File: config.mk
export PLATFORM = asap7
export DESIGN_NAME = sri_to_axilite
export DESIGN_NICKNAME = d
export VERILOG_FILES = /design/src/rtl/riscv_dm_pkg.sv /design/src/rtl/sri_to_axilite.sv
export SDC_FILE = /design/constraint.sdc
export NUM_CORES = 1
export LEC_CHECK = 0
export BUFFER_PORTS_ARGS = -buffer_cell BUFx4_ASAP7_75t_R
export CORE_MARGIN = 1
export CORE_UTILIZATION = 52
export CORNER = TC
export CTS_CLUSTER_DIAMETER = 25
export CTS_CLUSTER_SIZE = 25
export DETAILED_ROUTE_END_ITERATION = 16
export HOLD_SLACK_MARGIN = 5.0
export PLACE_DENSITY = 0.86
export SLEW_MARGIN = 10
export SYNTH_ARGS = -nofsm -noshare
export SYNTH_HDL_FRONTEND = slang
export SYNTH_SLANG_ARGS = --single-unit
File: constraint.sdc
# times in ps, capacitances in fF
create_clock -name clk_i -period 381 [get_ports clk_i]
set_input_delay 0 -clock clk_i [delete_from_list [all_inputs] [get_ports clk_i]]
set_output_delay 0 -clock clk_i [all_outputs]
set_load 0.5 [all_outputs]
File: src/rtl/riscv_dm_pkg.sv
// Shared types for the SRI to AXI-lite bridge: FSM states and AXI response codes.
package riscv_dm_pkg;

  typedef enum logic [2:0] {
    IDLE  = 3'd0,
    WRITE = 3'd1,
    WRESP = 3'd2,
    RADDR = 3'd3,
    RDATA = 3'd4,
    RESP  = 3'd5
  } sri_state_e;

  localparam logic [1:0] OKAY   = 2'b00;
  localparam logic [1:0] EXOKAY = 2'b01;
  localparam logic [1:0] SLVERR = 2'b10;
  localparam logic [1:0] DECERR = 2'b11;

  function automatic logic resp_err(input logic [1:0] resp);
    return resp != OKAY;
  endfunction

endpackage

File: src/rtl/sri_to_axilite.sv
// Single-outstanding SRI slave to AXI-lite master bridge.
// Define SRI_TO_AXILITE_TIMEOUT_EN to abort stalled transactions.
module sri_to_axilite
  import riscv_dm_pkg::*;
#(
  parameter int unsigned SRI_ADDR_WIDTH = 20,
  parameter int unsigned AXI_ADDR_WIDTH = 32,
  parameter int unsigned DATA_WIDTH     = 64,
  parameter logic [AXI_ADDR_WIDTH-1:0] BASE_ADDR = '0,
  parameter int unsigned TIMEOUT_CYCLES = 1024
) (
  input  logic                      clk_i,
  input  logic                      rstn_i,

  input  logic                      sri_en_i,
  input  logic                      sri_we_i,
  input  logic [SRI_ADDR_WIDTH-1:0] sri_addr_i,
  input  logic [DATA_WIDTH-1:0]     sri_wdata_i,
  input  logic [DATA_WIDTH/8-1:0]   sri_be_i,
  output logic                      sri_busy_o,
  output logic                      sri_rvalid_o,
  output logic [DATA_WIDTH-1:0]     sri_rdata_o,
  output logic                      sri_error_o,

  output logic [AXI_ADDR_WIDTH-1:0] m_awaddr_o,
  output logic                      m_awvalid_o,
  input  logic                      m_awready_i,
  output logic [DATA_WIDTH-1:0]     m_wdata_o,
  output logic [DATA_WIDTH/8-1:0]   m_wstrb_o,
  output logic                      m_wvalid_o,
  input  logic                      m_wready_i,
  input  logic [1:0]                m_bresp_i,
  input  logic                      m_bvalid_i,
  output logic                      m_bready_o,
  output logic [AXI_ADDR_WIDTH-1:0] m_araddr_o,
  output logic                      m_arvalid_o,
  input  logic                      m_arready_i,
  input  logic [DATA_WIDTH-1:0]     m_rdata_i,
  input  logic [1:0]                m_rresp_i,
  input  logic                      m_rvalid_i,
  output logic                      m_rready_o
);

  localparam int unsigned BE_W = DATA_WIDTH / 8;

  sri_state_e                state_q, state_d;
  logic [AXI_ADDR_WIDTH-1:0] addr_q, addr_d;
  logic [DATA_WIDTH-1:0]     wdata_q, wdata_d;
  logic [BE_W-1:0]           be_q, be_d;
  logic                      awvalid_q, awvalid_d;
  logic                      wvalid_q, wvalid_d;
  logic                      arvalid_q, arvalid_d;
  logic [DATA_WIDTH-1:0]     rdata_q, rdata_d;
  logic                      err_q, err_d;
  logic [AXI_ADDR_WIDTH-1:0] addr_ext;
  logic                      aw_done;
  logic                      w_done;

`ifdef SRI_TO_AXILITE_TIMEOUT_EN
  localparam int unsigned CW = $clog2(TIMEOUT_CYCLES + 1) + 1;
  logic [CW-1:0] cnt_q, cnt_d;
  logic          tmo;
`else
  logic unused_tmo;
  assign unused_tmo = ^TIMEOUT_CYCLES;
`endif

  always_comb begin
    addr_ext = '0;
    addr_ext[SRI_ADDR_WIDTH-1:0] = sri_addr_i;
  end

  // A channel is done once its valid has dropped or handshakes now
  assign aw_done = !awvalid_q || m_awready_i;
  assign w_done  = !wvalid_q || m_wready_i;

  always_comb begin
    state_d   = state_q;
    addr_d    = addr_q;
    wdata_d   = wdata_q;
    be_d      = be_q;
    awvalid_d = awvalid_q;
    wvalid_d  = wvalid_q;
    arvalid_d = arvalid_q;
    rdata_d   = rdata_q;
    err_d     = err_q;

    unique case (state_q)
      IDLE: begin
        if (sri_en_i) begin
          addr_d  = BASE_ADDR + addr_ext;
          wdata_d = sri_wdata_i;
          be_d    = sri_be_i;
          if (sri_we_i) begin
            awvalid_d = 1'b1;
            wvalid_d  = 1'b1;
            state_d   = WRITE;
          end else begin
            arvalid_d = 1'b1;
            state_d   = RADDR;
          end
        end
      end
      WRITE: begin
        if (awvalid_q && m_awready_i) awvalid_d = 1'b0;
        if (wvalid_q && m_wready_i)   wvalid_d  = 1'b0;
        if (aw_done && w_done)        state_d   = WRESP;
      end
      WRESP: begin
        if (m_bvalid_i) begin
          rdata_d = '0;
          err_d   = resp_err(m_bresp_i);
          state_d = RESP;
        end
      end
      RADDR: begin
        if (m_arready_i) begin
          arvalid_d = 1'b0;
          state_d   = RDATA;
        end
      end
      RDATA: begin
        if (m_rvalid_i) begin
          rdata_d = m_rdata_i;
          err_d   = resp_err(m_rresp_i);
          state_d = RESP;
        end
      end
      RESP: state_d = IDLE;
      default: state_d = IDLE;
    endcase

`ifdef SRI_TO_AXILITE_TIMEOUT_EN
    cnt_d = (state_q == IDLE) ? '0 : cnt_q + 1'b1;
    tmo   = (state_q != IDLE) && (state_q != RESP) &&
            (cnt_d == CW'(TIMEOUT_CYCLES));
    // Abort overrides whatever the channel logic decided
    if (tmo) begin
      awvalid_d = 1'b0;
      wvalid_d  = 1'b0;
      arvalid_d = 1'b0;
      rdata_d   = '0;
      err_d     = 1'b1;
      state_d   = RESP;
    end
`endif
  end

  always_ff @(posedge clk_i or negedge rstn_i) begin
    if (!rstn_i) begin
      state_q   <= IDLE;
      addr_q    <= '0;
      wdata_q   <= '0;
      be_q      <= '0;
      awvalid_q <= 1'b0;
      wvalid_q  <= 1'b0;
      arvalid_q <= 1'b0;
      rdata_q   <= '0;
      err_q     <= 1'b0;
    end else begin
      state_q   <= state_d;
      addr_q    <= addr_d;
      wdata_q   <= wdata_d;
      be_q      <= be_d;
      awvalid_q <= awvalid_d;
      wvalid_q  <= wvalid_d;
      arvalid_q <= arvalid_d;
      rdata_q   <= rdata_d;
      err_q     <= err_d;
    end
  end

`ifdef SRI_TO_AXILITE_TIMEOUT_EN
  always_ff @(posedge clk_i or negedge rstn_i) begin
    if (!rstn_i) cnt_q <= '0;
    else         cnt_q <= cnt_d;
  end
`endif

  assign sri_busy_o   = state_q != IDLE;
  assign sri_rvalid_o = state_q == RESP;
  assign sri_rdata_o  = rdata_q;
  assign sri_error_o  = err_q;

  assign m_awaddr_o  = addr_q;
  assign m_awvalid_o = awvalid_q;
  assign m_wdata_o   = wdata_q;
  assign m_wstrb_o   = be_q;
  assign m_wvalid_o  = wvalid_q;
  assign m_bready_o  = state_q == WRESP;
  assign m_araddr_o  = addr_q;
  assign m_arvalid_o = arvalid_q;
  assign m_rready_o  = state_q == RDATA;

endmodule

==> flow_results.org, run 1 <==
** Status
- The flow ran to the end, but the final reports show violations.
- Failing checks :: negative hold slack

** STA
- Number of hold violations in the final report :: 52
- The routed design could run at a clock period as short as 379 ps.
- For the pin with the worst max-slew slack, the measured transition is 233 ps.
- Worst slew margin relative to its limit :: 0.271
- Final hold analysis gives a worst-case slack of -6.40 ps.
- Setup violations remaining at the end of the flow were counted as 0.
- Fmax :: 2640 MHz
- Pins over their slew limit :: 0
- Setup slack closes at 2.49 ps.
- For the final database, setup skew stands at 6.52 ps.
- Summed over all failing endpoints, the final setup total negative slack is 0 ps.
- In the finished design, the share of the clock period the worst path needs comes to 0.993.

** Drt
- Number of detailed-route iterations in the first pass :: 4
- Dividing the detail-routed wire length by the instance count gives 2.83 µm.
- The routed layout has 13,200 vias.
- Number of DRC violations after detailed routing :: 0
- The final layout contains routed wiring with a total length of 5310 µm.
- The detailed router finished its first iteration with 503 violations.
- After detailed routing, the number of vias per cell comes to 7.02.
- Once detail routing completed, the nets flagged for antenna violations numbered 0.

** Placement
- Timing analysis after detailed placement gives a worst setup slack of 83.2 ps.
- Number of cells after detailed placement :: 1,267
- I/O Buffers :: 352
- Routability cong. :: 0.570
- Placed inst area :: 145 µm²
- Final HPWL from detailed placement :: 2000 µm

** Job
- The tool flagged a number of max-cap violations equal to 0.

** Synth
- Yosys cell types :: 25
- Counting flops and latches in the post-synthesis netlist gives 163.
- Seq/Total Area, Yosys :: 0.595
- The average instance in the mapped netlist occupies 0.147 µm².
- Cell type with the highest aggregate area in the netlist :: DFFASRHQNx1
- Fraction of registers with async set or reset after synthesis :: 1.00
- Top flip-flop cell by instance count after synthesis :: DFFASRHQNx1
- Yosys synthesis warning count :: 1
- Synthesis produced 706 cells.
- Synth top cells by count :: INVx1 (164), DFFASRHQNx1 (163), AO21x1 (97)
- By instance count, the leading cell after synthesis is INVx1.
- Summed instance area of the synthesized netlist :: 104 µm²
- Top post-synthesis cells by area :: DFFASRHQNx1 (59%), AO21x1 (8.2%), NOR2x1 (7.9%)
- Of the post-synthesis cell area, the dominant cell type holds 0.595.

** Power and ir drop
- Relative contribution of sequential cells to total power :: 0.318
- Int Power :: 2.03 mW
- Worst IR drop on VDD :: 6090 µV
- Final Power :: 3.13 mW
- NetSw :: 1.11 mW
- The share of total power dissipated in combinational logic is 0.532.
- For this design the ratio of total power to cell area is 16,300 mW/mm².
- Leakage power figure :: 149 nW
- Fraction of power spent switching nets :: 0.353
- Clk network pwr share :: 0.151

** Final layout
- The layout has 265 filler cells.
- In the final layout, the multi-input gates occupy 27.5 µm².
- For this run, the number of standard cells in the final layout without fillers is 1,875.
- Summing all flip-flop and latch instances after layout gives 61.8 µm².
- Area of all placed cells without fillers :: 192 µm²
- Area growth from synthesis to layout :: 85.2%
- Of the cells placed in the final design, the portion with a size suffix greater than 1 is 0.552.
- 0 antenna diodes ended up in the layout.
- Net count reported at finish :: 1,927
- For this run, the share of the core covered by cells in the final layout is 0.972.

** Global route
- Largest net degree at the start of global routing :: 100
- First-pass GRT wire length :: 5340 µm
- For this run, the total global-route usage over all layers was measured as 0.164.
- Via count of the first global-routing pass :: 9,596
- GRT overflow :: 0

** Floorplanning
- Die Footprint :: 260 µm²
- The initial utilization of the core area, before any placement, comes to 0.525.
- Placement row count :: 52
- The floorplan step set the die width to 16.1 µm.
- In this run the count of I/O pins placed on the die edge is 377.
- From bottom edge to top edge, the die measures 16.1 µm.
- In this run the standard cell core region covers 198 µm².

** Critical path
- STA classifies the critical path endpoint as a primary output.
- Along the worst path, the maximum fanout reaches 17.
- The worst setup path is launched from a register.
- Worst Path Arrival :: 379 ps
- STA puts the critical path data required time at 381 ps.
- Critical path class :: register to primary output

** Clocking
- Buffers inserted during clock tree synthesis total 17.
- CTS hold repair buffers :: 263
- Post-CTS timing repair inserted 0 buffers for setup.
- Deepest clock path buffer count :: 2
- The clock drives 163 sinks.
- Clock tree synthesis selected as its root buffer the cell BUFx4.
- Number of H-tree levels :: 4
- Clock latency on the worst-skew pair, taken at its later pin, is 86 ps.
- After clock tree synthesis, the clock-pin slew on the worst setup and hold paths is 22 ps.
- TritonCTS clock tree :: done
- Number of gates resized after cts :: 0

** Worst hold path
- Hold/Removal Path Class :: primary input to register
-- worst paths after layout --
path,startpoint,to,slack [ps],cells past startpoint
min in group asynchronous,rstn_i,sri_rdata_o[11],4,6
max in group asynchronous,rstn_i,sri_rdata_o[17],294,5
hold / removal,m_rdata_i[18],sri_rdata_o[18],-6,5
setup reg to reg,state_q[0],m_wstrb_o[5],9,6
hold reg to reg,sri_error_o,sri_error_o,80,2
setup / recovery,state_q[0],m_rready_o,2,4
-- metal layers --
metal | vias up | GRT usage | wire length (µm)
M6 | 2 | 0 | 2
M3 | 2183 | 0.348 | 2760
M5 | 8 | 0.0617 | 365
M2 | 6478 | 0.304 | 1200
M7 | - | 0 | 0
M4 | 374 | 0.0918 | 983
M1 | 4114 | - | -
-- state kept, by name (all words and copies together) (netlist names) --
name / cells
sri_error_o: 1
m_arvalid_o: 1
sri_rdata_o: 64
m_wdata_o: 64
m_awvalid_o: 1
m_araddr_o: 20
m_wvalid_o: 1
m_wstrb_o: 8
state_q: 3
-- logic make-up after synthesis --
| logic type | count (synthesis) | share of synthesized area |
|---|---|---|
| DFF | 163 | 0.595 |
| and+or+nand+nor | 116 | 0.0990 |
| AOI/OAI and AO/OA | 172 | 0.166 |
| buffers and inverters | 253 | 0.139 |
| other | 2 | 0.000842 |
-- cells in the final DEF (no fill, tap or decap), types with 4 or more instances in the layout --
cell type / netlist / final
NOR2x1: 94 / 94
BUFx4: 0 / 353
AOI21x1: 4 / 4
TIEHIx1: 1 / 163
BUFx10: 0 / 20
INVx1: 164 / 164
BUFx2: 74 / 576
AO32x1: 64 / 64
AO21x1: 97 / 97
INVx6: 0 / 4
AND3x1: 7 / 7
BUFx3: 6 / 4
OR3x1: 4 / 4
DFFASRHQNx1: 163 / 163
TIELOx1: 1 / 24
-- power groups by stage --
stage               combinational [mW]  sequential, mW  clock (mW)
finish                            1.66           0.995       0.472
global route                      1.69           0.997       0.479
CTS                               1.35           0.952       0.450
detailed placement                1.16           0.962           0
global placement                  1.14           0.958           0
floorplan                        0.666           0.933           0
-- worst max-delay path: stages, from the launching register on --
cell and delay (ps):
DFFASRHQNx1 107, NAND2x2 35, NOR2x1 60, BUFx3 53
BUFx4 33
-- area by class of cell --
| cell class | instances | area share |
|---|---|---|
| Tie cell | 187 | 0.0425 |
| Timing Repair Buffer | 936 | 0.410 |
| Sequential cell | 163 | 0.321 |
| Clock inverter | 11 | 0.00796 |
| Multi-Input combinational cell | 288 | 0.143 |
| Tap cell | 104 | 0.0158 |
| Inverter | 165 | 0.0377 |
| Clock buffer | 21 | 0.0214 |
(Power assumes the default switching activity.)
==> run 2: changes to the inputs <==
--- a/config.mk
+++ b/config.mk
@@ -7,13 +7,13 @@
 export LEC_CHECK = 0
 export BUFFER_PORTS_ARGS = -buffer_cell BUFx4_ASAP7_75t_R
 export CORE_MARGIN = 1
-export CORE_UTILIZATION = 52
+export CORE_UTILIZATION = 49
 export CORNER = TC
 export CTS_CLUSTER_DIAMETER = 25
 export CTS_CLUSTER_SIZE = 25
 export DETAILED_ROUTE_END_ITERATION = 16
 export HOLD_SLACK_MARGIN = 5.0
-export PLACE_DENSITY = 0.86
+export PLACE_DENSITY = 0.82
 export SLEW_MARGIN = 10
 export SYNTH_ARGS = -nofsm -noshare
 export SYNTH_HDL_FRONTEND = slang
==> constraint.sdc (replaced) <==
# times in ps, capacitances in fF
create_clock -name clk_i -period 370 [get_ports clk_i]
set_input_delay 0 -clock clk_i [delete_from_list [all_inputs] [get_ports clk_i]]
set_output_delay 0 -clock clk_i [all_outputs]
set_load 0.5 [all_outputs]
==> run 2 against run 1 <==
Net effect:
- the run still ends with negative hold slack unresolved
- clock power grew 1%
- register-to-register slack gained 3 ps
- routed wire length shrank 12%
- sequential share of layout area shrank 0.15 points
- global-route usage shrank 1.9 points
- final cell count grew 0.16%
- hold slack lost 2.5 ps
- worst setup slack gained 10 ps
- clock skew shrank 0.48 ps
- sequential power is essentially flat
- critical path type is now register to register
- critical endpoint is now m_araddr_o[18]
- largest power group unchanged
==> flow_results.org, run 2 (synthesized netlist as in run 1, its figures left out) <==
** Status
- Run status :: finished, violations left
- The checks that failed: negative hold slack.

** Global route
- The global-route wire length before repair came to 5070 µm (-5.1%).
- The aggregate global-route resource usage was 0.145 (-0.0190).
- The via count of the first global-routing pass was 9,489 (-1.1%).
- GRT overflow :: 0 (unchanged)
- The pin count of the biggest net entering global routing was 69 (-31%).

** Critical path
- Critical path class :: register to register
- The critical path data required time came to 447 ps (+66 ps).
- Endpoint type of the worst setup path :: register
- Worst Path Max Fanout :: 62 (+45)
- The data arrival time at the worst-slack endpoint was 434 ps (+56 ps).
- The worst setup path is launched from a register.

** Final layout
- Filler cell count in the final layout :: 478 (+80%)
- The net count reported at finish was 1,928 (+0.052%).
- The multi-input logic area was 27.5 µm² (unchanged).
- Leading cell types in the layout, fill and taps excluded :: BUFx2 (575), BUFx4 (353), INVx1 (164)
- The finished layout cell area is 193 µm² (+0.45%).
- Footprint of the flip-flops and latches :: 61.8 µm² (unchanged)
- The non-filler instance count after layout is 1,878 (+0.16%).
- The library cell used most frequently in the layout, excluding fill and tap cells, is BUFx2.
- Area growth from synthesis to layout :: 86.1%
- The share of layout cells above drive strength 1 is 0.552 (about the same).
- Number of antenna cells inserted :: 0 (unchanged)

** STA
- The routed design could run at a clock period as short as 357 ps.
- Endpoints failing setup :: 0 (unchanged)
- The transition at the pin with the smallest max-transition slack was 132 ps (-101 ps).
- Min Hold Slack :: -8.94 ps (-2.55 ps)
- Worst slew margin relative to its limit :: 0.587 (+0.315)
- The final total negative setup slack came to 0 ps (unchanged).
- The count of final hold-check violations was 58 (+12%).
- Setup repair after global routing left no endpoint under its margin.
- The worst-case clock skew was 6.04 ps (-0.484 ps).
- In the finished design, the share of the clock period the worst path needs comes to 0.966.
- The max-slew violation total from the final report is 0 (unchanged).
- Based on the critical path, the design can be clocked at up to 2800 MHz.

** Placement
- The post-DP HPWL is 2070 µm (+3.8%).
- Routability cong. :: 0.568 (-0.33%)
- The quantity of I/O buffers inserted on ports came to 352 (unchanged).
- Number of cells after detailed placement :: 1,271 (+0.32%)
- The total placed instance area was 146 µm² (+0.60%).

** Floorplanning
- Y dimension of the die :: 16.6 µm (+2.6%)
- Initial Util :: 0.500 (-0.0252)
- The area of the die was 274 µm² (+5.4%).
- The horizontal die dimension came to 16.6 µm (+2.6%).
- The number of placement rows is 53 (+1.9%).
- I/O pins :: 377 (unchanged)
- Area of the core :: 208 µm² (+5.0%)

** Clocking
- Number of gates resized after cts :: 0 (unchanged)
- The CTS clock-pin slew for the worst setup and hold paths came to 18 ps (-3 ps).
- Clock tree sinks :: 163 (unchanged)
- CTS hold repair buffers :: 261 (-0.76%)
- The number of buffers between clock root and the deepest sink came to 2 (unchanged).
- The number of setup buffers added after CTS was 0 (unchanged).
- Cell at the root of the clock tree :: BUFx4
- TritonCTS built the clock tree.
- CTS buffer count :: 17 (unchanged)
- Source-to-sink clock delay at the later pin of the worst-skew pair :: 85 ps (about the same)
- The number of levels in the clock H-tree was 4 (unchanged).

** Drt
- M3 routed WL :: 2400 µm (-13%)
- The ratio of routed vias to standard cells is 6.64 (-5.4%).
- Number of DRC violations after detailed routing :: 0 (unchanged)
- M4 layer wire length in the routed design :: 794 µm (-19%)
- The first-pass iteration count of the detailed router was 4 (unchanged).
- Iteration-0 DRC Markers :: 323 (-36%)
- Total length of routed wires :: 4650 µm (-12%)
- Post-detailed-route count of antenna-violating nets :: 0 (unchanged)
- Routed length on M2 :: 1150 µm (-4.0%)
- Detailed-route wire length per cell :: 2.48 µm (-12%)
- Vias post-DR :: 12,500 (-5.2%)

** Power and ir drop
- The total design power was 3.18 mW (+1.4%).
- Power per standard cell area :: 16,400 mW/mm² (+0.98%)
- Worst IR drop on VDD :: 6110 µV (+0.40%)
- Leakage power figure :: 151 nW (+1.4%)

** Job
- The number of max-capacitance violations reported was 0 (unchanged).

** Worst hold path
- The tightest min-delay check is of the primary input to register type.
[run 2: worst paths after layout]
kind                       slack (ps)         endpoint  cells after the start         from
hold reg to reg                    77      m_arvalid_o                      2  m_arvalid_o
setup / recovery                   13   m_araddr_o[18]                      6   state_q[0]
min in group asynchronous          19   sri_rdata_o[3]                      6       rstn_i
hold / removal                     -9      m_arvalid_o                      6     sri_en_i
setup reg to reg                   13   m_araddr_o[18]                      6   state_q[0]
max in group asynchronous         292  sri_rdata_o[24]                      6       rstn_i
[run 2: cell type report]
cell class	count	area share
clock inverter	12	0.00920
tie	187	0.0423
sequential	163	0.320
inverter	165	0.0376
multi-input combinational	288	0.142
tap	106	0.0160
timing repair buffer	937	0.413
clock buffer	20	0.0199
[run 2: per-stage QoR]
step / util / worst slack [ps]
after floorplan: - / 122
after global placement: 0.701 / 76.7
after detailed placement: 0.701 / 69.3
after CTS: 0.819 / 48.4
after global routing: 0.930 / 18.1
final: 0.930 / 12.6
[run 2: worst max-delay path, cell delays in order, from the launching register on]
cell and delay, ps:
DFFASRHQNx1 105, AND3x1 39, AND2x2 51, BUFx24 47, NOR2x1 25, AO21x1 27, BUFx2 21
[run 2: layer usage]
metal / up-vias / part of all wire / GRT usage
M5: 10 / 0.064 / 0.0552
M3: 1695 / 0.52 / 0.296
M4: 306 / 0.17 / 0.0869
M6: 0 / 0.0017 / 0
M7: - / 0 / 0
M1: 4116 / - / -
M2: 6344 / 0.25 / 0.276
[run 2: report_power, final]
| group | switching (mW) | internal (mW) | leakage [nW] |
|---|---|---|---|
| clock network | 0.240 | 0.236 | 7.48 |
| registers | 0.183 | 0.826 | 27.0 |
| logic | 0.664 | 1.03 | 116 |
==> run 3: changes to the inputs <==
--- a/config.mk
+++ b/config.mk
@@ -5,6 +5,7 @@
 export SDC_FILE = /design/constraint.sdc
 export NUM_CORES = 1
 export LEC_CHECK = 0
+export ABC_AREA = 1
 export BUFFER_PORTS_ARGS = -buffer_cell BUFx4_ASAP7_75t_R
 export CORE_MARGIN = 1
 export CORE_UTILIZATION = 49
@@ -13,7 +14,7 @@
 export CTS_CLUSTER_SIZE = 25
 export DETAILED_ROUTE_END_ITERATION = 16
 export HOLD_SLACK_MARGIN = 5.0
-export PLACE_DENSITY = 0.82
+export PLACE_DENSITY = 0.81
 export SLEW_MARGIN = 10
 export SYNTH_ARGS = -nofsm -noshare
 export SYNTH_HDL_FRONTEND = slang
==> constraint.sdc (replaced) <==
# times in ps, capacitances in fF
create_clock -name clk_i -period 370 [get_ports clk_i]
set_input_delay 18.5 -clock clk_i [delete_from_list [all_inputs] [get_ports clk_i]]
set_output_delay 18.5 -clock clk_i [all_outputs]
set_load 0.5 [all_outputs]
==> run 3 against run 2 <==
Net effect:
- the flow now finishes without violations
- highest routed layer is now M5
- critical path depth decreased by 1
- synthesized area increased by 6.2%
- synthesized cell count is 12% higher
- combinational power is 15% lower
- fmax rose by 2.2%
- register-to-register slack gained 40 ps
- clock power shrank 6.5%
- routed wire length decreased by 22%
- die area is 5.5% higher
- non-clock buffer count shrank 206
- count of clock-buffer cells in the layout decreased by 2
==> flow_results.org, run 3 <==
** Power and ir drop
- The switching fraction of total power was 0.335 (-0.00776).
- The total power density per cell area is 15,300 mW/mm² (-7.1%).
- The largest voltage drop on the vdd net was 5210 µV (-15%).
- Clk network pwr share :: 0.158 (+0.008)
- Relative contribution of sequential cells to total power :: 0.329 (+0.011)
- The relative contribution of combinational cells to total power was 0.513 (-0.019).
- NetSw :: 0.941 mW (-13%)
- Int Power :: 1.87 mW (-10%)
- The leakage power summed over all cells was 153 nW (+1.8%).

** Synth
- Cell type with the highest aggregate area in the netlist :: DFFASRHQNx1
- The sequential fraction of the synthesis area was 0.560 (-0.0348).
- Top flip-flop cell by instance count after synthesis :: DFFASRHQNx1
- By area the synthesized netlist is led by DFFASRHQNx1 (56%), AO21x1 (9.3%), AND3x1 (7.5%).
- The count of synthesis-stage warnings from yosys came to 1 (unchanged).
- Synth top cells by count :: INVx1 (172), DFFASRHQNx1 (163), AO21x1 (117)
- The post-synthesis async set-or-reset flop share is 1.00 (unchanged).
- Yosys instantiated no cell more often than INVx1.
- The number of instances in the synthesized netlist was 789 (+12%).
- Avg Cell Area, Syn :: 0.140 µm² (-5.0%)
- The count of different cell masters after synthesis was 26 (+4.0%).
- Summed instance area of the synthesized netlist :: 110 µm² (+6.2%)
- Count of state elements after synthesis :: 163 (unchanged)
- The area share of the largest cell type after synthesis came to 0.560 (-0.0348).

** Drt
- The detailed-route DRC error count was 0 (unchanged).
- The final wirelength came to 3640 µm (-22%).
- The antenna violation net count after detailed routing was 0 (unchanged).
- The first-pass iteration count of the detailed router is 4 (unchanged).
- Post-detailed-route via-to-cell ratio :: 6.23 (-6.2%)
- The detailed-route via count is 10,900 (-12%).
- Routed length on M2 :: 962 µm (-16%)
- M4 layer wire length in the routed design :: 645 µm (-19%)
- The average wire per standard cell came to 2.07 µm (-16%).
- Iteration-0 DRC Markers :: 265 (-18%)
- M3 routed WL :: 1820 µm (-24%)

** Final layout
- The multi-input logic area is 33.3 µm² (+21%).
- The final-layout fill cell count is 770 (+61%).
- The number of inserted diodes is 0 (unchanged).
- The share of layout cells above drive strength 1 was 0.536 (-0.0161).
- Footprint of the flip-flops and latches :: 61.8 µm² (unchanged)
- In the layout the commonest cells are BUFx2 (365), BUFx4 (353), INVx1 (171).
- Final core utilization :: 0.830 (-0.100)
- Most common cell after layout, fill and taps aside :: BUFx2
- Area growth from synthesis to layout :: 67.1%
- The net count reported at finish came to 1,804 (-6.4%).

** STA
- The maximum operating frequency is 2860 MHz (+2.2%).
- Worst slew margin relative to its limit :: 0.613 (+0.0265)
- Unrepaired setup endpoints after global routing :: no
- The final total negative setup slack came to 0 ps (unchanged).
- Pins over their slew limit :: 0 (unchanged)
- Period minus WS final :: 350 ps (-7.59 ps)
- The transition at the pin with the smallest max-transition slack came to 124 ps (-8.50 ps).
- Worst clock skew on the final layout :: 5.19 ps (-0.853 ps)
- Share of the cycle needed by the critical path after routing :: 0.945 (-0.0205)
- Endpoints failing setup :: 0 (unchanged)
- The count of final hold-check violations is 0 (-100%).

** Critical path
- STA classifies the critical path endpoint as a primary output.
- The startpoint identified for the worst register-to-register timing path is state_q[0].
- Worst Path Max Fanout :: 50 (-19%)
- The critical path in this run is classified as register to primary output.
- Crit path required time :: 352 ps (-96 ps)
- The data arrival time at the worst-slack endpoint was 331 ps (-103 ps).
- The worst setup path is launched from a register.
- In this run the worst setup path begins at state_q[0].

** Clocking
- Source-to-sink clock delay at the later pin of the worst-skew pair :: 84 ps (about the same)
- The number of buffers added by the clock tree synthesis step is 17 (unchanged).
- Number of H-tree levels :: 4 (unchanged)
- Clock tree sinks :: 163 (unchanged)
- The tree is rooted in a BUFx4.
- Clock slew seen by the registers of the worst setup and hold paths :: 18 ps (about the same)
- Deepest clock path buffer count :: 2 (unchanged)
- TritonCTS built the clock tree.

** Placement
- I/O Buffers :: 352 (unchanged)
- The post-DP HPWL is 2150 µm (+3.7%).
- Routability cong. :: 0.584 (+2.9%)

** Job
- # Max-Cap Violations :: 0 (unchanged)

** Worst hold path
- Min-Delay Startpoint :: sri_wdata_i[43]
- The worst hold path belongs to the class primary input to register.

** Global route
- Via count of the first global-routing pass :: 10,000 (+5.7%)
- The global-route wire length before repair came to 5150 µm (+1.7%).
- Global-route usage over all layers :: 0.141 (-0.00348)
- Largest net degree at the start of global routing :: 69 (unchanged)
- The aggregate global routing overflow came to 0 (unchanged).

** Floorplanning
- Area of the core :: 222 µm² (+6.9%)
- Initial Util :: 0.497 (-0.00300)
- Placement row count :: 55 (+3.8%)
- The area of the die was 289 µm² (+5.5%).
- The die height is 17.0 µm (+2.7%).
- The I/O pin count came to 377 (unchanged).
- Die Wd :: 17.0 µm (+2.7%)

** Status
- Run status :: complete, no violations
==> run 3: cell types whose count changed in the layout (fill, tap and decap cells not counted), sizes merged, moves of 4 or more <==
| cell | before | now |
|---|---|---|
| AND2 | 2 | 67 |
| AND3 | 7 | 94 |
| AO21 | 97 | 157 |
| AO32 | 64 | 0 |
| BUF | 957 | 749 |
| INV | 175 | 182 |
| NAND2 | 3 | 18 |
| NOR2 | 94 | 7 |
| OR3 | 4 | 0 |
==> run 3: cell type report <==
cell class              count  share of cell area
multi-input cells         362               0.181
clock inverters            14              0.0136
tie cells                 187              0.0444
inverters                 173              0.0414
flip-flops and latches    163               0.335
clock buffers              18              0.0187
well taps                 110              0.0174
repair buffers            731               0.349
==> run 3: kinds of logic (layout without fill, tap and decap cells) <==
group	count (synthesis)	in the layout	synth area share
AOI/OAI and AO/OA	171	171	0.145
DFF	163	163	0.560
other	2	187	0.000793
buffers and inverters	262	936	0.137
and+or+nand+nor	191	191	0.157
==> run 3: critical path, cell delays in order, from the launching register on <==
cell         delay, ps
DFFASRHQNx1         79
NAND2x2             32
NOR2x2              20
BUFx4f              43
INVx1               25
BUFx4               29
==> run 3: worst paths after layout <==
path                                        end  depth (start not counted)  slack (ps)
worst min register to register      m_arvalid_o                          1          57
worst max-delay path                 sri_busy_o                          5          20
worst min-delay path              m_wdata_o[43]                          5           8
worst max register to register  sri_rdata_o[41]                          9          52
min in group asynchronous         m_wdata_o[59]                          6          23
max in group asynchronous         m_wdata_o[45]                          6         290
==> run 3: through the flow <==
stage               total power [mW]  instance area, µm²  cells  setup WS (ps)  hold WS, ps
CTS                             2.75                 178   1670           11.9        -22.7
finish                          2.81                 184   1758           20.2         8.45
detailed placement              2.25                 151   1358           63.4         56.9
global placement                2.23                 151   1358           67.2         56.7
global route                    2.90                 184   1758           8.83         5.11
floorplan                       1.70                 118    974           88.4        -2.66
==> run 3: power groups by stage <==
stage | combinational [mW] | clock [mW] | sequential, mW
5_1_grt | 1.50 | 0.460 | 0.935
3_3_place_gp | 1.30 | 0 | 0.930
4_1_cts | 1.39 | 0.444 | 0.920
3_5_place_dp | 1.31 | 0 | 0.934
2_1_floorplan | 0.782 | 0 | 0.923
6_report | 1.44 | 0.446 | 0.925
==> run 3: timing repair <==
| action | CTS | global route |
|---|---|---|
| hold endpoints to repair | 231 | 50 |
| hold buffers | 279 | 86 |
| setup endpoints to repair | 1 | 1 |
| gates cloned | 0 | 0 |
| setup buffers | 1 | 2 |
==> run 3: routing by layer <==
metal,global-route usage,up-vias,share of wire
M6,0,0,0
M2,0.288,5630,0.26
M3,0.288,1194,0.50
M4,0.0718,228,0.18
M1,-,3893,-
M7,0,-,0
M5,0.0499,0,0.060
